**config.mk**
```make
export PLATFORM = ihp-sg13g2
export DESIGN_NAME = id_stage_pipe
export DESIGN_NICKNAME = d
export VERILOG_FILES = /design/src/rtl/id_pkg.sv /design/src/rtl/id_reg_file.sv /design/src/rtl/id_stage_pipe.sv
export SDC_FILE = /design/constraint.sdc
export NUM_CORES = 2
export LEC_CHECK = 0
export BUFFER_PORTS_ARGS = -buffer_cell sg13g2_buf_2
export CAP_MARGIN = 0
export CORE_AREA = 22 22 855 442
export DETAILED_ROUTE_END_ITERATION = 10
export DIE_AREA = 0 0 877 464
export PLACE_DENSITY_LB_ADDON = 0.05
export REMOVE_ABC_BUFFERS = 1
export SETUP_SLACK_MARGIN = 0.02
export SLEW_MARGIN = 5
export SYNTH_ARGS = -nofsm -noshare
export SYNTH_HDL_FRONTEND = slang
export SYNTH_SLANG_ARGS = --single-unit
```
**constraint.sdc**
```tcl
create_clock -name clk -period 2 [get_ports clk]
set_input_delay 0.4 -clock clk [delete_from_list [all_inputs] [get_ports clk]]
set_output_delay 0.4 -clock clk [all_outputs]
set_load 0.1 [all_outputs]
```
**src/rtl/id_pkg.sv**
```systemverilog
// Shared decode definitions for the ID stage: opcodes, instruction field positions,
// the ID/EX payload struct and the immediate-extension helper.
package id_pkg;

  localparam logic [5:0] OP_RTYPE = 6'h00;
  localparam logic [5:0] OP_LW    = 6'h23;
  localparam logic [5:0] OP_SW    = 6'h2B;
  localparam logic [5:0] OP_ANDI  = 6'h0C;
  localparam logic [5:0] OP_ORI   = 6'h0D;
  localparam logic [5:0] OP_XORI  = 6'h0E;
  localparam logic [5:0] OP_LUI   = 6'h0F;
  localparam logic [5:0] OP_ADDI  = 6'h08;

  localparam int OPC_LSB   = 26;
  localparam int RS_LSB    = 21;
  localparam int RT_LSB    = 16;
  localparam int RD_LSB    = 11;
  localparam int FUNCT_LSB = 0;
  localparam int IMM_LSB   = 0;
  localparam int OPC_W     = 6;
  localparam int FIELD_W   = 5;
  localparam int IMM_W     = 16;

  // Raw instruction fields; operand data lives beside it since its width is per-instance.
  typedef struct packed {
    logic [OPC_W-1:0]   opcode;
    logic [FIELD_W-1:0] rs;
    logic [FIELD_W-1:0] rt;
    logic [FIELD_W-1:0] rd;
    logic [IMM_W-1:0]   imm;
    logic [OPC_W-1:0]   funct;
    logic [31:0]        pc;
  } id_ex_t;

  // Produced at the widest legal datapath; callers truncate to DATA_W.
  function automatic logic [63:0] ext_imm(input logic [OPC_W-1:0] op, input logic [IMM_W-1:0] imm);
    case (op)
      OP_ANDI, OP_ORI, OP_XORI: ext_imm = {48'h0, imm};
      OP_LUI:                   ext_imm = {32'h0, imm, 16'h0};
      OP_RTYPE, OP_LW, OP_SW, OP_ADDI: ext_imm = {{48{imm[15]}}, imm};
      default:                  ext_imm = {{48{imm[15]}}, imm};
    endcase
  endfunction

endpackage

```
**src/rtl/id_reg_file.sv**
```systemverilog
// Register file: two combinational read ports with write-through bypass, one write port, r0 hardwired to 0.
// Latency: reads 0 cycles, writes visible via bypass same cycle, in the array next cycle.
// Backpressure: none; writes are accepted every cycle.
module id_reg_file #(
  parameter int DATA_W    = 32,
  parameter int REG_COUNT = 32,
  localparam int ADDR_W   = $clog2(REG_COUNT)
) (
  input  logic              clk,
  input  logic              rst_n,
  input  logic              we,
  input  logic [ADDR_W-1:0] waddr,
  input  logic [DATA_W-1:0] wdata,
  input  logic [ADDR_W-1:0] raddr_a,
  output logic [DATA_W-1:0] rdata_a,
  input  logic [ADDR_W-1:0] raddr_b,
  output logic [DATA_W-1:0] rdata_b
);

  logic [DATA_W-1:0] regs [REG_COUNT];

  always_ff @(posedge clk or negedge rst_n) begin
    if (!rst_n) begin
      for (int i = 0; i < REG_COUNT; i++) regs[i] <= '0;
    end else if (we && waddr != '0) begin
      regs[waddr] <= wdata;
    end
  end

  always_comb begin
    rdata_a = '0;
    if (raddr_a != '0) rdata_a = (we && waddr == raddr_a) ? wdata : regs[raddr_a];
  end

  always_comb begin
    rdata_b = '0;
    if (raddr_b != '0) rdata_b = (we && waddr == raddr_b) ? wdata : regs[raddr_b];
  end

endmodule

```
**src/rtl/id_stage_pipe.sv**
```systemverilog
// MIPS decode stage: register read, immediate extension, load-use detection, ID/EX register.
// Latency: one cycle instr to ID/EX outputs; a load-use pair costs one bubble.
// Backpressure: id_stall holds IF while EX is not ready or on load-use; flush overrides both.
module id_stage_pipe
  import id_pkg::*;
#(
  parameter int DATA_W    = 32,
  parameter int REG_COUNT = 32,
  localparam int ADDR_W   = $clog2(REG_COUNT)
) (
  input  logic              clk,
  input  logic              rst_n,
  input  logic              if_valid,
  input  logic [31:0]       instr,
  input  logic [31:0]       pc,
  input  logic              wb_we,
  input  logic [ADDR_W-1:0] wb_addr,
  input  logic [DATA_W-1:0] wb_data,
  input  logic              ex_ready,
  input  logic              flush,
  output logic              id_stall,
  output logic              id_valid,
  output logic [DATA_W-1:0] rs_data,
  output logic [DATA_W-1:0] rt_data,
  output logic [ADDR_W-1:0] rs_addr,
  output logic [ADDR_W-1:0] rt_addr,
  output logic [ADDR_W-1:0] rd_addr,
  output logic [DATA_W-1:0] imm_ext,
  output logic [5:0]        opcode,
  output logic [5:0]        funct,
  output logic [31:0]       pc_out
);

  logic [ADDR_W-1:0] rs_idx, rt_idx, lat_rt;
  logic [DATA_W-1:0] rs_rd, rt_rd;
  logic [DATA_W-1:0] rs_q, rt_q;
  logic              valid_q;
  logic              hazard;
  id_ex_t            ex_d, ex_q;

  assign rs_idx = ADDR_W'(instr[RS_LSB +: FIELD_W]);
  assign rt_idx = ADDR_W'(instr[RT_LSB +: FIELD_W]);

  id_reg_file #(
    .DATA_W    (DATA_W),
    .REG_COUNT (REG_COUNT)
  ) u_reg_file (
    .clk     (clk),
    .rst_n   (rst_n),
    .we      (wb_we),
    .waddr   (wb_addr),
    .wdata   (wb_data),
    .raddr_a (rs_idx),
    .rdata_a (rs_rd),
    .raddr_b (rt_idx),
    .rdata_b (rt_rd)
  );

  always_comb begin
    ex_d        = '0;
    ex_d.opcode = instr[OPC_LSB +: OPC_W];
    ex_d.rs     = instr[RS_LSB +: FIELD_W];
    ex_d.rt     = instr[RT_LSB +: FIELD_W];
    ex_d.rd     = instr[RD_LSB +: FIELD_W];
    ex_d.imm    = instr[IMM_LSB +: IMM_W];
    ex_d.funct  = instr[FUNCT_LSB +: OPC_W];
    ex_d.pc     = pc;
  end

  // Conservative: any rs/rt field match counts, whatever the consumer's format.
  assign lat_rt   = ADDR_W'(ex_q.rt);
  assign hazard   = if_valid & valid_q & (ex_q.opcode == OP_LW) & (lat_rt != '0) &
                    ((rs_idx == lat_rt) | (rt_idx == lat_rt));
  assign id_stall = ~flush & (~ex_ready | hazard);

  always_ff @(posedge clk or negedge rst_n) begin
    if (!rst_n) begin
      ex_q    <= '0;
      rs_q    <= '0;
      rt_q    <= '0;
      valid_q <= 1'b0;
    end else if (flush) begin
      valid_q <= 1'b0;
    end else if (!ex_ready) begin
      // Held operands track writeback so they are current when EX finally accepts.
      if (wb_we && wb_addr != '0) begin
        if (wb_addr == ADDR_W'(ex_q.rs)) rs_q <= wb_data;
        if (wb_addr == ADDR_W'(ex_q.rt)) rt_q <= wb_data;
      end
    end else if (hazard) begin
      valid_q <= 1'b0;
    end else begin
      ex_q    <= ex_d;
      rs_q    <= rs_rd;
      rt_q    <= rt_rd;
      valid_q <= if_valid;
    end
  end

  assign id_valid = valid_q;
  assign rs_data  = rs_q;
  assign rt_data  = rt_q;
  assign rs_addr  = ADDR_W'(ex_q.rs);
  assign rt_addr  = lat_rt;
  assign rd_addr  = ADDR_W'(ex_q.rd);
  assign imm_ext  = DATA_W'(ext_imm(ex_q.opcode, ex_q.imm));
  assign opcode   = ex_q.opcode;
  assign funct    = ex_q.funct;
  assign pc_out   = ex_q.pc;

endmodule

```
==> summary.txt <==
Synthesis
  • Synthesized instance count: roughly 4,400
  • Synth warn: 1
  • Yosys top cell by area: dfrbpq_1
  • Netlist cell types: 37
  • Sequential fraction of the synthesis area: 0.497
  • Top cells by area, synth: dfrbpq_1 50%, mux2_1 20%, mux4_1 17%
  • Yosys reg bits: roughly 1,100
  • Ys flop type: dfrbpq_1
  • Mapped Area: roughly 110,000 um2
  • Synthesized area per cell: between 20 and 30 um2
  • Synth top area share: 0.497

Timing
  • Crit path time final: a little under 2 ns
  • Fmax: between 0.5 and 0.6 GHz
  • Slew headroom: 0.841
  • Final setup viols: 0
  • Worst Clk Skew: between 0.01 and 0.015 ns
  • Worst hold margin: ~0.19 ns
  • Max-fanout violation count: 0
  • RSZ-0062 raised after global routing: true
  • Worst Tran Pin Value: around 0.40 ns
  • Final Hold Fails: 0
  • Slew Viols, Final: 0
  • Final Cycle Share: 0.989

CTS
  • Worst-Skew Late Latency: 0.41 ns
  • CTS Sinks: 1,121
  • Clk buf depth: 4
  • H-tree Lvls: 5
  • CTS tree: built
  • CTS Root Cell: buf_16
  • TritonCTS buffer count: ~180
  • Hold Buf Count CTS: 0
  • Clk slew on worst S/H paths: ~0.030 ns

Drt
  • Vias per cell: 7.47
  • Routed WL: about 340 mm
  • DRT iter0 DRCs: about 2,000
  • Routed length per instance: 62.9 um
  • Via count: ~40,000
  • DR pass1 iterations: 4
  • Post-DRT Antenna Nets: 0
  • DR DRC count: 0

Die
  • Tap Count: 0
  • Die area: slightly above 400,000 um2
  • Boundary pin count: ~260
  • Core region area: around 350,000 um2
  • Row count: 110
  • Chip width: 877 um
  • Initial Utilization: 0.319
  • Die height: 464 um

Placement
  • I/O Buffers: around 260
  • GPL Wtd Cong: approximately 0.5
  • HPWL after DPL: 265 mm
  • Placed cell area: between 100,000 and 150,000 um2

Setup path
  • Worst R2R Start: opcode[3]
  • CP bufs+invs: 3
  • CP delay by family, top: simple AND/OR/NAND/NOR gates
  • Reg-to-reg endpoint: rs_data[5]
  • CP Data Arrival Time: approximately 1.6 ns
  • Critical-path cell list: or2_1, nor4_2, buf_8, nand2_2, nor2_2, nor2_2, nor2_1, buf_2, buf_16
  • Critical Path End Type: output port
  • Crit-path max cell delay: 0.27 ns
  • Crit Path Max Fanout: 3
  • Crit-path slowest cell: nor4_2
  • Critical Path RT: approximately 1.6 ns
  • Type of the worst setup path: reg -> out
  • Flop2flop setup slack: roughly 0.15 ns
  • Startpoint types: flop
  • FF-to-FF path depth: 14
  • Cell mode on critical path: nor2_2

Finish
  • Util after Layout: 0.382
  • Antenna diodes: 0
  • Most frequent cells in the layout: 1,196 x mux2_1, 1,113 x dfrbpq_1, 563 x buf_1
  • Layout cell share with drive strength beyond 1: 0.214
  • Final #Nets: 5,556
  • Syn-to-layout area delta: 19.7%
  • Design area: approximately 130,000 um2
  • Most common cell after layout, fill and taps aside: mux2_1

Pwr
  • Leakage Power: between 10,000 and 15,000 nW
  • Sw Pwr: approximately 16 mW
  • Max VDD drop: 0.00702 V
  • Sw frac: 0.215
  • Power Density: approximately 540 nW/um2
  • Clk pwr share: 0.312
  • Cell internal pwr: around 57 mW
  • Sequential power share: 0.529
  • Comb power frac: 0.159

Global routing
  • First-pass GRT wire length: 465 mm
  • Total Routing Usage GR: 0.106
  • Largest net degree at the start of global routing: 9
  • Number of global-route vias before repair: 45,100
  • GRT overflow: 0
  • Antenna violations before repair: 1

Min path
  • Worst hold path depth: 2
  • Min-delay src: flush
  • Worst hold path class: in -> reg
  • Hold endpoint: id_valid

Flow run
  • Max-capacitance violation count: 0

Status
  • Status: completed
-- flip-flops by register name, summed over array words and instances, names as in the netlist --
register         count
rs_addr              5
id_valid             1
u_reg_file.regs    992
ex_q                11
rd_addr              5
rs_data             32
rt_data             32
opcode               6
rt_addr              5
pc_out              32
-- layout make-up --
| cell class | instances | area [um2] |
|---|---|---|
| fillers | 20400 | 214000 |
| flip-flops and latches | 1121 | 54900 |
| multi-input cells | 2600 | 49100 |
| repair buffers | 1487 | 18800 |
| clock buffers | 202 | 9160 |
| inverters | 57 | 318 |
| clock inverters | 1 | 5.44 |
-- layer usage --
metal | up-vias | track usage | routed length [um]
Metal4 | 8 | 0.000741 | 2960
Metal1 | 19900 | - | -
Metal5 | - | 0.000377 | 398
Metal3 | 394 | 0.198 | 177000
Metal2 | 20600 | 0.225 | 164000
-- worst max-delay path by stage --
stage,startpoint,to,slack (ns),cells past startpoint
final,opcode[3],id_stall,0.02,9
after global routing,opcode[3],id_stall,-0.18,9
after CTS,id_valid,id_stall,-0.16,10
after detailed placement,instr[22],rs_data[18],-0.35,10
after global placement,instr[22],rs_data[18],-0.38,10
after floorplan,rt_addr[1],rs_data[0],-3.43,7
-- repair_timing --
| action | CTS | global route |
|---|---|---|
| gates resized for setup | 54 | 32 |
| pin swaps | 12 | 6 |
| endpoints found under the hold margin | 0 | 0 |
| setup buffers | 15 | 11 |
| setup endpoints to repair | 31 | 111 |
-- stage by stage --
step	TNS (ns)	power, mW	std cells	setup WS (ns)
2_1_floorplan	-294.89	44.8	3778	-3.43
3_3_place_gp	-18.77	49.5	5241	-0.377
3_5_place_dp	-18.62	49.6	5242	-0.354
4_1_cts	-0.651	72.1	5459	-0.160
5_1_grt	-1.05	74.0	5468	-0.179
6_report	0	72.1	5468	0.0229
-- Yosys cell counts, types with 3 or more instances --
cell type     n
nor4_2        5
nor4_1        8
buf_4        80
inv_1        55
buf_2       169
dfrbpq_1   1121
nand2b_1     86
nor2b_1      79
nand2_1      99
buf_16        4
xor2_1       14
nand4_1      10
and2_1       15
or2_1        16
nor3_1       22
nor2_1       77
nand3_1      20
a22oi_1      83
nand2_2       3
mux4_1      482
a221oi_1     53
mux2_1     1196
and4_1        3
and3_1        9
buf_8        59
a21o_1       22
a21oi_2      14
xnor2_1      16
a21oi_1      98
o21ai_1     162
buf_1       270
-- power groups by stage --
stage | registers (mW) | clock network [mW] | logic (mW)
global placement | 38.3 | 0 | 11.3
global route | 38.5 | 23.4 | 12.1
floorplan | 38.7 | 0 | 6.09
CTS | 38.1 | 22.6 | 11.4
detailed placement | 38.3 | 0 | 11.3
finish | 38.1 | 22.5 | 11.4
-- kinds of logic after synthesis --
family                    after synthesis  share of synthesized area
AOI/OAI and AO/OA                     432                     0.0408
xor gates and xnor gates               30                    0.00394
buffers and inverters                 639                     0.0592
DFF                                  1121                      0.497
muxes                                1678                      0.363
and+or+nand+nor                       460                     0.0365
No activity file was read; power rests on OpenSTA's default activity.
